`src/rtl/vga_pkg.sv`:
```
// Shared VGA constants and enumerations used by the output-stage blocks.
package vga_pkg;

    localparam int CNT_W = 11;
    localparam int RGB_W = 12;

    typedef enum logic [1:0] {
        IDLE,
        PENDING,
        BLANKING
    } mux_state_t;

    // Screen states double as draw-layer select indices for the frame mux.
    typedef enum logic [1:0] {
        SCREEN_START = 2'd0,
        SCREEN_GAME  = 2'd1,
        SCREEN_OVER  = 2'd2
    } screen_t;

endpackage

```
`src/rtl/vga_src_sel.sv`:
```
// Combinational N-way picker over the packed per-source VGA buses.
module vga_src_sel #(
    parameter int N_SRC = 4,
    parameter int SEL_W = $clog2(N_SRC),
    parameter int RGB_W = vga_pkg::RGB_W,
    parameter int CNT_W = vga_pkg::CNT_W
) (
    input  logic [SEL_W-1:0]       idx_i,
    input  logic [N_SRC*CNT_W-1:0] hcount_i,
    input  logic [N_SRC*CNT_W-1:0] vcount_i,
    input  logic [N_SRC-1:0]       hsync_i,
    input  logic [N_SRC-1:0]       vsync_i,
    input  logic [N_SRC-1:0]       hblnk_i,
    input  logic [N_SRC-1:0]       vblnk_i,
    input  logic [N_SRC*RGB_W-1:0] rgb_i,
    output logic [CNT_W-1:0]       hcount_o,
    output logic [CNT_W-1:0]       vcount_o,
    output logic                   hsync_o,
    output logic                   vsync_o,
    output logic                   hblnk_o,
    output logic                   vblnk_o,
    output logic [RGB_W-1:0]       rgb_o
);

    // Out-of-range indices fall through to all-zero rather than reading past the bus.
    always_comb begin
        hcount_o = '0;
        vcount_o = '0;
        hsync_o  = 1'b0;
        vsync_o  = 1'b0;
        hblnk_o  = 1'b0;
        vblnk_o  = 1'b0;
        rgb_o    = '0;
        for (int i = 0; i < N_SRC; i++) begin
            if (idx_i == SEL_W'(i)) begin
                hcount_o = hcount_i[i*CNT_W +: CNT_W];
                vcount_o = vcount_i[i*CNT_W +: CNT_W];
                hsync_o  = hsync_i[i];
                vsync_o  = vsync_i[i];
                hblnk_o  = hblnk_i[i];
                vblnk_o  = vblnk_i[i];
                rgb_o    = rgb_i[i*RGB_W +: RGB_W];
            end
        end
    end

endmodule

```
`src/rtl/vga_frame_mux.sv`:
```
// Frame-synchronous N-source VGA selector with optional black transition frames.
module vga_frame_mux #(
    parameter int N_SRC        = 4,
    parameter int SEL_W        = $clog2(N_SRC),
    parameter int RGB_W        = vga_pkg::RGB_W,
    parameter int CNT_W        = vga_pkg::CNT_W,
    parameter int BLANK_FRAMES = 1
) (
    input  logic                   clk,
    input  logic                   rst,
    input  logic [SEL_W-1:0]       sel,
    input  logic [N_SRC*CNT_W-1:0] src_hcount,
    input  logic [N_SRC*CNT_W-1:0] src_vcount,
    input  logic [N_SRC-1:0]       src_hsync,
    input  logic [N_SRC-1:0]       src_vsync,
    input  logic [N_SRC-1:0]       src_hblnk,
    input  logic [N_SRC-1:0]       src_vblnk,
    input  logic [N_SRC*RGB_W-1:0] src_rgb,
    output logic [CNT_W-1:0]       out_hcount,
    output logic [CNT_W-1:0]       out_vcount,
    output logic                   out_hsync,
    output logic                   out_vsync,
    output logic                   out_hblnk,
    output logic                   out_vblnk,
    output logic [RGB_W-1:0]       out_rgb,
    output logic [SEL_W-1:0]       active_sel,
    output logic                   switching
);

    import vga_pkg::*;

    localparam int unsigned N_SRC_U = N_SRC;
    localparam int          BLANK_W = (BLANK_FRAMES < 1) ? 1 : $clog2(BLANK_FRAMES + 1);

    mux_state_t         state_q, state_d;
    logic [SEL_W-1:0]   target_q, target_d;
    logic [SEL_W-1:0]   activeSel_q, activeSel_d;
    logic [BLANK_W-1:0] blankCnt_q, blankCnt_d;

    logic               selValid;
    logic               sof;

    logic [CNT_W-1:0]   pickHcount, pickVcount;
    logic               pickHsync, pickVsync, pickHblnk, pickVblnk;
    logic [RGB_W-1:0]   pickRgb;

    logic [CNT_W-1:0]   outHcount_q, outVcount_q;
    logic               outHsync_q, outVsync_q, outHblnk_q, outVblnk_q;
    logic [RGB_W-1:0]   outRgb_q;
    logic               switching_q;

    assign selValid = (32'(sel) < N_SRC_U);

    // Start of frame is judged on the source currently on screen, not the one being switched to.
    always_comb begin
        sof = 1'b0;
        for (int i = 0; i < N_SRC; i++) begin
            if (activeSel_q == SEL_W'(i)) begin
                sof = (src_hcount[i*CNT_W +: CNT_W] == '0) &&
                      (src_vcount[i*CNT_W +: CNT_W] == '0);
            end
        end
    end

    always_comb begin
        state_d     = state_q;
        target_d    = target_q;
        activeSel_d = activeSel_q;
        blankCnt_d  = blankCnt_q;
        case (state_q)
            IDLE: begin
                if (selValid && (sel != activeSel_q)) begin
                    target_d = sel;
                    state_d  = PENDING;
                end
            end
            PENDING: begin
                if (selValid) begin
                    target_d = sel;
                end
                if (selValid && (sel == activeSel_q)) begin
                    state_d = IDLE;
                end else if (sof) begin
                    activeSel_d = target_d;
                    if (BLANK_FRAMES > 0) begin
                        state_d    = BLANKING;
                        blankCnt_d = BLANK_W'(BLANK_FRAMES);
                    end else begin
                        state_d = IDLE;
                    end
                end
            end
            BLANKING: begin
                if (selValid) begin
                    target_d = sel;
                end
                if (sof) begin
                    blankCnt_d = blankCnt_q - 1'b1;
                    if (blankCnt_q == BLANK_W'(1)) begin
                        state_d = (target_d != activeSel_q) ? PENDING : IDLE;
                    end
                end
            end
            default: begin
                state_d = IDLE;
            end
        endcase
    end

    always_ff @(posedge clk) begin
        if (rst) begin
            state_q     <= IDLE;
            target_q    <= '0;
            activeSel_q <= '0;
            blankCnt_q  <= '0;
        end else begin
            state_q     <= state_d;
            target_q    <= target_d;
            activeSel_q <= activeSel_d;
            blankCnt_q  <= blankCnt_d;
        end
    end

    // Indexed by the next committed source so the switch edge already carries the new frame's first pixel.
    vga_src_sel #(
        .N_SRC (N_SRC),
        .SEL_W (SEL_W),
        .RGB_W (RGB_W),
        .CNT_W (CNT_W)
    ) u_src_sel (
        .idx_i    (activeSel_d),
        .hcount_i (src_hcount),
        .vcount_i (src_vcount),
        .hsync_i  (src_hsync),
        .vsync_i  (src_vsync),
        .hblnk_i  (src_hblnk),
        .vblnk_i  (src_vblnk),
        .rgb_i    (src_rgb),
        .hcount_o (pickHcount),
        .vcount_o (pickVcount),
        .hsync_o  (pickHsync),
        .vsync_o  (pickVsync),
        .hblnk_o  (pickHblnk),
        .vblnk_o  (pickVblnk),
        .rgb_o    (pickRgb)
    );

    always_ff @(posedge clk) begin
        if (rst) begin
            outHcount_q <= '0;
            outVcount_q <= '0;
            outHsync_q  <= 1'b0;
            outVsync_q  <= 1'b0;
            outHblnk_q  <= 1'b0;
            outVblnk_q  <= 1'b0;
            outRgb_q    <= '0;
            switching_q <= 1'b0;
        end else begin
            outHcount_q <= pickHcount;
            outVcount_q <= pickVcount;
            outHsync_q  <= pickHsync;
            outVsync_q  <= pickVsync;
            outHblnk_q  <= pickHblnk;
            outVblnk_q  <= pickVblnk;
            outRgb_q    <= (state_d == BLANKING) ? '0 : pickRgb;
            switching_q <= (state_d != IDLE);
        end
    end

    assign out_hcount = outHcount_q;
    assign out_vcount = outVcount_q;
    assign out_hsync  = outHsync_q;
    assign out_vsync  = outVsync_q;
    assign out_hblnk  = outHblnk_q;
    assign out_vblnk  = outVblnk_q;
    assign out_rgb    = outRgb_q;
    assign active_sel = activeSel_q;
    assign switching  = switching_q;

endmodule
```
`config.mk`:
```
export PLATFORM = asap7
export DESIGN_NAME = vga_frame_mux
export DESIGN_NICKNAME = d
export VERILOG_FILES = /design/src/rtl/vga_pkg.sv /design/src/rtl/vga_src_sel.sv /design/src/rtl/vga_frame_mux.sv
export SDC_FILE = /design/constraint.sdc
export NUM_CORES = 1
export LEC_CHECK = 0
export ABC_AREA = 1
export BUFFER_PORTS_ARGS = -buffer_cell BUFx2_ASAP7_75t_R
export CAP_MARGIN = 10
export CORE_AREA = 0.8 0.8 12.9 13.1
export CORNER = BC
export CTS_BUF_LIST = BUFx16f_ASAP7_75t_R
export DETAILED_ROUTE_END_ITERATION = 6
export DIE_AREA = 0 0 13.7 13.9
export PLACE_DENSITY = 0.73
export SYNTH_ARGS = -nofsm -noshare
export SYNTH_HDL_FRONTEND = slang
export SYNTH_SLANG_ARGS = --single-unit
```
`constraint.sdc`:
```
# times in ps, capacitances in fF
create_clock -name clk -period 530 [get_ports clk]
set_input_delay 26.5 -clock clk [delete_from_list [all_inputs] [get_ports clk]]
set_output_delay 26.5 -clock clk [all_outputs]
set_load 5 [all_outputs]
```
Word-level counts from Yosys, hierarchy flattened
Index checks and enable logic that the tools add are counted.
W data, S select, Z words.
{"block": "op_classes", "add_sub_neg": 1, "muxes": 47, "n_reduce_logical": 19, "eq_ne": 15}
{"op": "$logic_not A11 Y1", "n": 8}
{"op": "$mux W11", "n": 8}
{"op": "$mux W12", "n": 4}
{"op": "$mux W1", "n": 24}
{"op": "$mux W2", "n": 9}
{"op": "$eq A2 B2 Y1 const B", "n": 6}
{"op": "$eq A2 B1 Y1 const B", "n": 3}
{"op": "$logic_not A2 Y1", "n": 3}
{"op": "$ne A2 B2 Y1 const B", "n": 3}
{"op": "$pmux W2 S3", "n": 1}
{"op": "$logic_and A1 B1 Y1", "n": 4}
{"op": "$ne A2 B2 Y1", "n": 2}
{"op": "$reduce_and A4 Y1", "n": 1}
{"op": "$reduce_bool A2 Y1", "n": 2}
{"op": "$eq A2 B2 Y1", "n": 1}
{"op": "$pmux W1 S2", "n": 1}
{"op": "$reduce_or A2 Y1", "n": 1}
{"op": "$sub A1 B1 Y1 const B", "n": 1}
{"block": "totals", "reg_bits": 44, "word_cells": 93, "inputBits": 156, "out_inout_bits": 41}

Logic depth before layout (Yosys ltp)
Gate-level depths: netlist of the first run.
{"block": "depth", "word_depth": 14, "mapped_depth": 15, "depth_no_buf": 13}

Hierarchy
Synthesis of the first run repeated with hierarchy kept, for this count alone.
{"block": "unflattened", "hier_cells": 668, "area_unflattened_um2": 69.138}
{"module": "vga_src_sel", "area_per_inst_um2": 38.710, "cells_each": 410, "seq_area_each_um2": 0.000, "instances": 1}
{"module": "vga_frame_mux", "area_per_inst_um2": 30.428, "cells_each": 258, "seq_area_each_um2": 12.830, "instances": 1}

Worst setup path before layout of the first run
Ideal clock, no wire load.
{"block": "synth_timing", "path_kind": "register to register", "from": "register activeSel_q[1], in the netlist active_sel[1]", "to": "register outHcount_q[0], in the netlist out_hcount[0]", "synth_period_minus_slack_ps": 257.9, "path_buffers": 3, "required_ps": 516.1, "path_slack_ps": 272.1, "arrival_time_ps": 244.1, "path_stages_with_launch": 16, "setup_time_ps": 13.9, "cell_sequence": "DFFHQNx1 > BUFx6f > INVx3 > AND4x1 > NAND2x1 > NOR2x2 > NOR2x1 > NOR2x2 > NAND3x2 > NAND2x2 > NAND2x1 > BUFx6f > BUFx6f > NOR2x1 > NOR2x1 > AOI21x1"}
{"block": "synth_between", "elab_chain_cells": 13, "elab_cells_between_ends": 20, "cone_classes": "eq/ne: 7; mux: 11; reduce/logical: 2"}
{"element": "start: declaration", "line_no": "vga_frame_mux.sv:37", "source": "logic [SEL_W-1:0] activeSel_q, activeSel_d;"}
{"element": "start signal: assignment", "line_no": "vga_frame_mux.sv:119", "source": "activeSel_q <= activeSel_d;"}
{"element": "$logic_not A2 Y1", "line_no": "vga_frame_mux.sv:58", "source": "if (activeSel_q == SEL_W'(i)) begin"}
{"element": "$mux W1 (4 in a row)", "line_no": "vga_frame_mux.sv:58"}
{"element": "$mux W2", "line_no": "vga_frame_mux.sv:83", "source": "end else if (sof) begin"}
{"element": "$mux W2", "line_no": "vga_frame_mux.sv:81", "source": "if (selValid && (sel == activeSel_q)) begin"}
{"element": "$mux W2 (*)", "line_no": "vga_frame_mux.sv:70", "source": "case (state_q)"}
{"element": "$logic_not A2 Y1", "line_no": "vga_src_sel.sv:35", "source": "if (idx_i == SEL_W'(i)) begin"}
{"element": "$mux W11 (3 in a row)", "line_no": "vga_src_sel.sv:35"}
{"element": "$mux W11 (*)", "line_no": "vga_src_sel.sv:35"}
{"element": "end signal: assignment", "line_no": "vga_frame_mux.sv:159", "source": "outHcount_q <= pickHcount;"}
{"element": "end: declaration", "line_no": "vga_frame_mux.sv:47", "source": "logic [CNT_W-1:0] outHcount_q, outVcount_q;"}
Every way passes the cells marked *; elsewhere a longest branch is shown, timed or not.
A chain may end at the register's enable or synchronous reset.

Worst setup path in the final report of the first run
{"block": "layout_timing", "from": "register activeSel_q[1], in the netlist active_sel[1]", "to": "register outVcount_q[4], in the netlist out_vcount[4]"}
{"block": "layout_between", "elab_chain_cells": 13, "elab_cells_between_ends": 20, "cone_classes": "eq/ne: 7; mux: 11; reduce/logical: 2"}
{"element": "$logic_not A2 Y1", "line_no": "vga_frame_mux.sv:58"}
{"element": "$mux W1 (4 in a row)", "line_no": "vga_frame_mux.sv:58"}
{"element": "$mux W2", "line_no": "vga_frame_mux.sv:83"}
{"element": "$mux W2", "line_no": "vga_frame_mux.sv:81"}
{"element": "$mux W2 (*)", "line_no": "vga_frame_mux.sv:70"}
{"element": "$logic_not A2 Y1", "line_no": "vga_src_sel.sv:35"}
{"element": "$mux W11 (3 in a row)", "line_no": "vga_src_sel.sv:35"}
{"element": "$mux W11 (*)", "line_no": "vga_src_sel.sv:35"}
{"element": "end signal: assignment", "line_no": "vga_frame_mux.sv:160", "source": "outVcount_q <= pickVcount;"}
{"element": "end: declaration", "line_no": "vga_frame_mux.sv:47"}
Marks and branches as above.

==> results of run 1 <==
## logic make-up (layout without fill, tap and decap cells)
kind of cell	Yosys count	after routing	share of synthesized area, %
buf+inv	229	411	18.8
compound gates	51	51	9.33
flops	44	44	20.1
xor+xnor	2	2	0.502
simple gates	331	331	51.3
## layer usage
metal	vias up	track usage (%)	part of all wire (%)	wire (um)
M7	-	0	0	0
M6	0	0	0	0
M5	0	4.55	7.6	109
M4	111	3.13	10	144
M3	328	17.5	43	617
M2	2367	20.7	39	555
M1	2209	-	-	-
## stage by stage
step,worst slack [ps],std cells
floorplan,272,657
global placement,153,921
detailed placement,150,921
CTS,151,929
global route,129,929
finish,146,929
## worst min path at each step
stage                            start  slack [ps]  depth (start not counted)                      end
2_1_floorplan               src_rgb[0]          42                          4    out_rgb[0]$_SDFF_PP0_
3_3_place_gp   blankCnt_q$_SDFFE_PP0P_          50                          2  blankCnt_q$_SDFFE_PP0P_
3_5_place_dp   blankCnt_q$_SDFFE_PP0P_          50                          2  blankCnt_q$_SDFFE_PP0P_
4_1_cts                     src_rgb[0]          20                          5    out_rgb[0]$_SDFF_PP0_
5_1_grt                    src_rgb[11]          22                          5   out_rgb[11]$_SDFF_PP0_
6_report                  src_vsync[1]          21                          5     out_vsync$_SDFF_PP0_
## state kept, by name (all words and copies together) (netlist names)
register    count
state_q         2
out_hblnk       1
out_vcount     11
out_vsync       1
switching       1
out_hsync       1
out_vblnk       1
blankCnt_q      1
out_hcount     11
active_sel      2
out_rgb        12
## power groups by stage
stage | sequential [uW] | combinational [uW] | clock, uW
floorplan | 135 | 53.3 | 0
global placement | 135 | 94.8 | 0
detailed placement | 135 | 94.8 | 0
CTS | 132 | 95.1 | 139
global route | 132 | 99.2 | 143
finish | 132 | 94.7 | 138
## synthesized netlist by cell type, drive strengths merged
master  number
OA21         1
XOR2         2
AOI21       39
AND2         5
NOR3        38
NOR2       242
OR3          2
AO221        1
DFFHQN      44
NAND2       34
INV        203
AND3         1
AND4         4
AO21         1
BUF         26
NAND3        5
OAI21        8
OAI22        1
## layout make-up
type / instances / share of cell area [%]
Multi-Input combinational cell: 384 / 48.9
Timing Repair Buffer: 200 / 18.3
Sequential cell: 44 / 16.1
Inverter: 203 / 11.2
Tap cell: 90 / 3.29
Clock buffer: 5 / 2.01
Clock inverter: 3 / 0.183
## worst reg2reg max path: stages (launching register included)
cell and delay, ps:
DFFHQNx1_ASAP7_75t_R 57, INVx3_ASAP7_75t_R 15, AND4x1_ASAP7_75t_R 25, NAND2x1_ASAP7_75t_R 12, NOR2x2_ASAP7_75t_R 11, NOR2x1_ASAP7_75t_R 13
NOR2x2_ASAP7_75t_R 24, NAND3x2_ASAP7_75t_R 12, NAND2x2_ASAP7_75t_R 53, NAND2x2_ASAP7_75t_R 75, NOR2x1_ASAP7_75t_R 51, NOR2x1_ASAP7_75t_R 13
AOI21x1_ASAP7_75t_R 10
==> results.yml, run 1 <==
outcome:
  run_status: "finished clean"
cts:
  cts_made_buffers: 5
  postCtsSetupRepairBufs: 0
  cts_max_level: 2
  cts_tree: "done"
  tritoncts_num_sinks: 44
  clk_pin_slew_ps: 10
  post_cts_hold_buffer_count: 0
  clock-root-buffer: "BUFx16f_ASAP7_75t_R"
  worstSkewPairLatency_ps: 33
  cts_buffer_depth: 2
  cts_resized: 0
worst_setup_path:
  critPathMaxFanout: 38
  rr_startpoint: "active_sel[1]$_SDFF_PP0_"
  worstSetupStartpoint: "active_sel[1]$_SDFF_PP0_"
  worst_path_max_delay_cell: "NAND2x2_ASAP7_75t_R"
  critical_path.max_stage_delay_ps: 73
  element_type_at_the_critical_path_start: "flop"
  reg_to_reg_endpoint: "out_vcount[4]$_SDFF_PP0_"
  cp-endpoint: "out_vcount[4]$_SDFF_PP0_"
  worst-setup-path-type: "flop to flop"
  worst-path-stages: 12
  critPathTopFamily: "simple AND/OR/NAND/NOR gates"
  setup.worst_path.end_class: "flop"
  cp.arrival_ps: 404
  reg2regPathDepth: 12
  cp_num_buf_inv: 1
  ff2ff_setup_slack_ps: 146
  cp_common_cell: "NOR2x1_ASAP7_75t_R"
  crit_path_cell_trace: "INVx3, AND4x1, NAND2x1, NOR2x2, NOR2x1, NOR2x2, NAND3x2, NAND2x2, NAND2x2, NOR2x1, NOR2x1, AOI21x1"
  worst_path_required_ps: 550
power:
  fin_total_pwr_uw: 365
  power.net_switching_uw: 106
  power.share.combinational_pct: 25.9
  max-vdd-ir-drop_uv: 1880
  leakage_uw: 0.0417
  cellInternalPower_uw: 259
  swShare_pct: 29.0
  sequentialPowerShare_pct: 36.2
  clock_power_share_pct: 37.8
  power_per_standard_cell_area_nw_per_um2: 4570
cells_and_area:
  multi_input_area_um2: 39.0
  antenna-diode-count: 0
  postLayoutCoreUtil_pct: 54.5
  drive_gt1_share_pct: 26.6
  leading_cell_types_in_the_layout_fill_and_taps_excluded: "NOR2x1_ASAP7_75t_R, INVx1_ASAP7_75t_R, BUFx2_ASAP7_75t_R"
  area.sequential_um2: 12.8
  area_growth_synth_to_finish_pct: 24.9
  layout.cells.most_common: "NOR2x1_ASAP7_75t_R"
  layout.nets: 994
  num-fill-cells: 872
  finish.instance_area_um2: 79.8
synth:
  yosysUniqueCellTypes: 25
  nets_in_the_synthesized_netlist: 813
  synth.top_cells.by_area: "NOR2x1_ASAP7_75t_R, DFFHQNx1_ASAP7_75t_R, INVx1_ASAP7_75t_R"
  synthesis.area_um2: 63.9
  syn_inst: 657
  share_of_the_synthesized_area_in_the_top_cell_type_pct: 32.9
  ys_warn_count: 1
  yosysSeqAreaShare_pct: 20.1
  post_synthesis_mean_instance_area_um2: 0.0973
  synth_seq_cells: 44
  synth_top_area_cell: "NOR2x1_ASAP7_75t_R"
sta:
  max_clock_freq_mhz: 2600
  worst_pin_slew_ps: 191
  slew_headroom_pct: 40.4
  drv_slew: 0
  timing.final.hold_violations: 0
  totalNegativeSetupSlack_ps: 0
  fraction_of_the_cycle_the_final_worst_path_needs_pct: 72.4
  report.final.setup_viol: 0
  period_needed_ps: 384
  fin_skew_ps: 2.59
  setup_repair_after_global_routing_missed_its_margin: "false"
  holdWs_ps: 21.5
global_route:
  grt_max_degree: 41
  track_usage_pct: 9.36
  first_global_vias: 4925
  grt_first_pass_wirelength_um: 2270
  grt_overflow: 0
floorplan:
  num_rows: 45
  initial_core_utilization_pct: 43.7
  die_width_um: 13.7
  die_footprint_um2: 190
  die_height_um: 13.9
  design.portCount: 197
  core_footprint_um2: 146
drt:
  ant_nets: 0
  route.detailed.vias_per_inst: 5.40
  initialDrtViolationCount: 59
  routedWlPerCell_um: 1.54
  dr_total_vias: 5015
  sum_of_routed_wire_length_over_all_layers_um: 1430
  drc_errors: 0
  dr.pass1.iters: 4
placement:
  place.port_buffers: 196
  post_dp_cell_area_um2: 78.0
  gp_congestion: 0.567
  dp_hpwl_um: 1180
run:
  max-cap-violations: 0
hold_path:
  worst_hold_path_type: "input port to flop"
Note: power is estimated with default switching activity, not from simulation.
==> inputs of run 2 (changes only) <==
--- a/config.mk
+++ b/config.mk
@@ -13,7 +13,7 @@
 export CTS_BUF_LIST = BUFx16f_ASAP7_75t_R
 export DETAILED_ROUTE_END_ITERATION = 6
 export DIE_AREA = 0 0 13.7 13.9
-export PLACE_DENSITY = 0.73
+export PLACE_DENSITY = 0.76
 export SYNTH_ARGS = -nofsm -noshare
 export SYNTH_HDL_FRONTEND = slang
 export SYNTH_SLANG_ARGS = --single-unit
==> constraint.sdc (replaced) <==
# times in ps, capacitances in fF
create_clock -name clk -period 320 [get_ports clk]
set_input_delay 16 -clock clk [delete_from_list [all_inputs] [get_ports clk]]
set_output_delay 16 -clock clk [all_outputs]
set_load 5 [all_outputs]
==> results.yml, run 2 (synthesis gave the netlist of run 1 again) <==
global_route:
  global_route.usage.m2_pct: 20.2
  grt_max_degree: 26
  top_usage_layer: "M2"
  grt_first_pass_wirelength_um: 2270
  first_global_vias: 5119
  track_usage_pct: 9.35
  grt_overflow: 0
  groute.layer.m3.usage_pct: 18.2
  grt.m4_usage_pct: 2.76
floorplan:
  core_footprint_um2: 146
  num_rows: 45
  die_footprint_um2: 190
  initial_core_utilization_pct: 43.7
  die_height_um: 13.9
  die_width_um: 13.7
  design.portCount: 197
worst_setup_path:
  cp-endpoint: "out_hblnk$_SDFF_PP0_"
  rr_startpoint: "active_sel[1]$_SDFF_PP0_"
  worst_path_max_delay_cell: "DFFHQNx1_ASAP7_75t_R"
  cp_common_cell: "NOR2x1_ASAP7_75t_R"
  critPathTopFamily: "simple AND/OR/NAND/NOR gates"
  cp_num_buf_inv: 1
  ff2ff_setup_slack_ps: 35
  crit_path_cell_trace: "NAND2x1, NOR2x1, NAND2x1, OAI21x1, NOR2x1, NOR2x2, NAND3x2, NAND2x2, BUFx3, NOR3x1, NOR2x1, AOI21x1"
  worstSetupStartpoint: "active_sel[1]$_SDFF_PP0_"
  worst-path-stages: 12
  worst-setup-path-type: "flop to flop"
  worst_path_required_ps: 339
  reg2regPathDepth: 12
  critPathMaxFanout: 22
  critical_path.max_stage_delay_ps: 57
  element_type_at_the_critical_path_start: "flop"
  cp.arrival_ps: 304
  setup.worst_path.end_class: "flop"
  reg_to_reg_endpoint: "out_hblnk$_SDFF_PP0_"
cts:
  tritoncts_num_sinks: 44
  cts_tree: "done"
  clock-root-buffer: "BUFx16f_ASAP7_75t_R"
  cts_max_level: 2
  cts_made_buffers: 5
  cts_resized: 0
  worstSkewPairLatency_ps: 33
  cts_buffer_depth: 2
  clk_pin_slew_ps: 12
sta:
  worst_pin_slew_ps: 89.5
  max_clock_freq_mhz: 3510
  fin_skew_ps: 3.41
  fraction_of_the_cycle_the_final_worst_path_needs_pct: 89.1
  slew_headroom_pct: 72.0
  timing.final.hold_violations: 0
  totalNegativeSetupSlack_ps: 0
  drv_slew: 0
  report.final.setup_viol: 0
  period_needed_ps: 285
  setup_repair_after_global_routing_missed_its_margin: "false"
drt:
  routedWlPerCell_um: 1.53
  drc_errors: 0
  sum_of_routed_wire_length_over_all_layers_um: 1440
  initialDrtViolationCount: 35
  dr.pass1.iters: 2
  ant_nets: 0
  dr_total_vias: 5057
  route.detailed.vias_per_inst: 5.38
power:
  power_per_standard_cell_area_nw_per_um2: 7460
  max-vdd-ir-drop_uv: 3070
  leakage_uw: 0.0438
  fin_total_pwr_uw: 605
cells_and_area:
  postLayoutCoreUtil_pct: 55.4
  layout.nets: 1005
  finish.instance_area_um2: 81.1
  leading_cell_types_in_the_layout_fill_and_taps_excluded: "NOR2x1_ASAP7_75t_R, INVx1_ASAP7_75t_R, BUFx2_ASAP7_75t_R"
  drive_gt1_share_pct: 27.5
  antenna-diode-count: 0
  final-instance-count-excl-fill: 940
  area_growth_synth_to_finish_pct: 26.9
  flip_flop_count_of_the_largest_register_after_layout: 12
  layout.cells.most_common: "NOR2x1_ASAP7_75t_R"
run:
  max-cap-violations: 0
placement:
  post_dp_cell_area_um2: 79.3
  gp_congestion: 0.579
  dp_hpwl_um: 1230
  place.port_buffers: 196
  place.detailed.instances: 931
outcome:
  run_status: "finished clean"
hold_path:
  worst_hold_path_type: "input port to flop"
[run 2: timing repair]
action,in CTS,in global routing
endpoints found under the hold margin,2,0
setup buffers,0,0
hold buffers,1,0
[run 2: worst min path at each step]
stage | from | to | slack (ps) | cells past startpoint
after floorplan | src_rgb[0] | out_rgb[0]$_SDFF_PP0_ | 31 | 4
after global placement | rst | out_vcount[2]$_SDFF_PP0_ | 35 | 2
after detailed placement | rst | out_vcount[2]$_SDFF_PP0_ | 36 | 2
after CTS | src_rgb[3] | out_rgb[3]$_SDFF_PP0_ | 10 | 5
after global routing | src_rgb[3] | out_rgb[3]$_SDFF_PP0_ | 10 | 5
final | src_vcount[17] | out_vcount[6]$_SDFF_PP0_ | 11 | 5
[run 2: worst min-delay path, stage by stage]
cell	delay (ps)
BUFx2_ASAP7_75t_R	10
INVx1_ASAP7_75t_R	6
NOR2x1_ASAP7_75t_R	8
NOR2x1_ASAP7_75t_R	8
AOI21x1_ASAP7_75t_R	7
[run 2: area by class of cell]
type,count,area [um^2]
fillers,862,65.2
multi-input cells,384,39.0
repair buffers,211,15.9
flip-flops and latches,44,12.8
inverters,203,8.91
well taps,90,2.62
clock buffers,5,1.60
clock inverters,3,0.146
[run 2: routing by layer]
layer	part of all wire [%]	wire, um	vias up
M7	0	0	-
M6	0	0	0
M5	7.7	111	0
M4	10	149	114
M3	44	637	336
M2	38	540	2376
M1	-	-	2231
[run 2: where the power goes]
part	switching (uW)	internal (uW)	total, uW
logic	89.1	68.1	157
clock network	84.3	145	229
registers	3.30	216	219
total	177	428	605
[run 2: metrics by stage]
stage | setup WS (ps) | hold slack (ps)
final | 35.0 | 10.8
after global routing | 24.8 | 10.5
after CTS | 38.7 | 9.81
after detailed placement | 36.9 | 35.7
after global placement | 40.0 | 35.3
after floorplan | 62.1 | 31.4
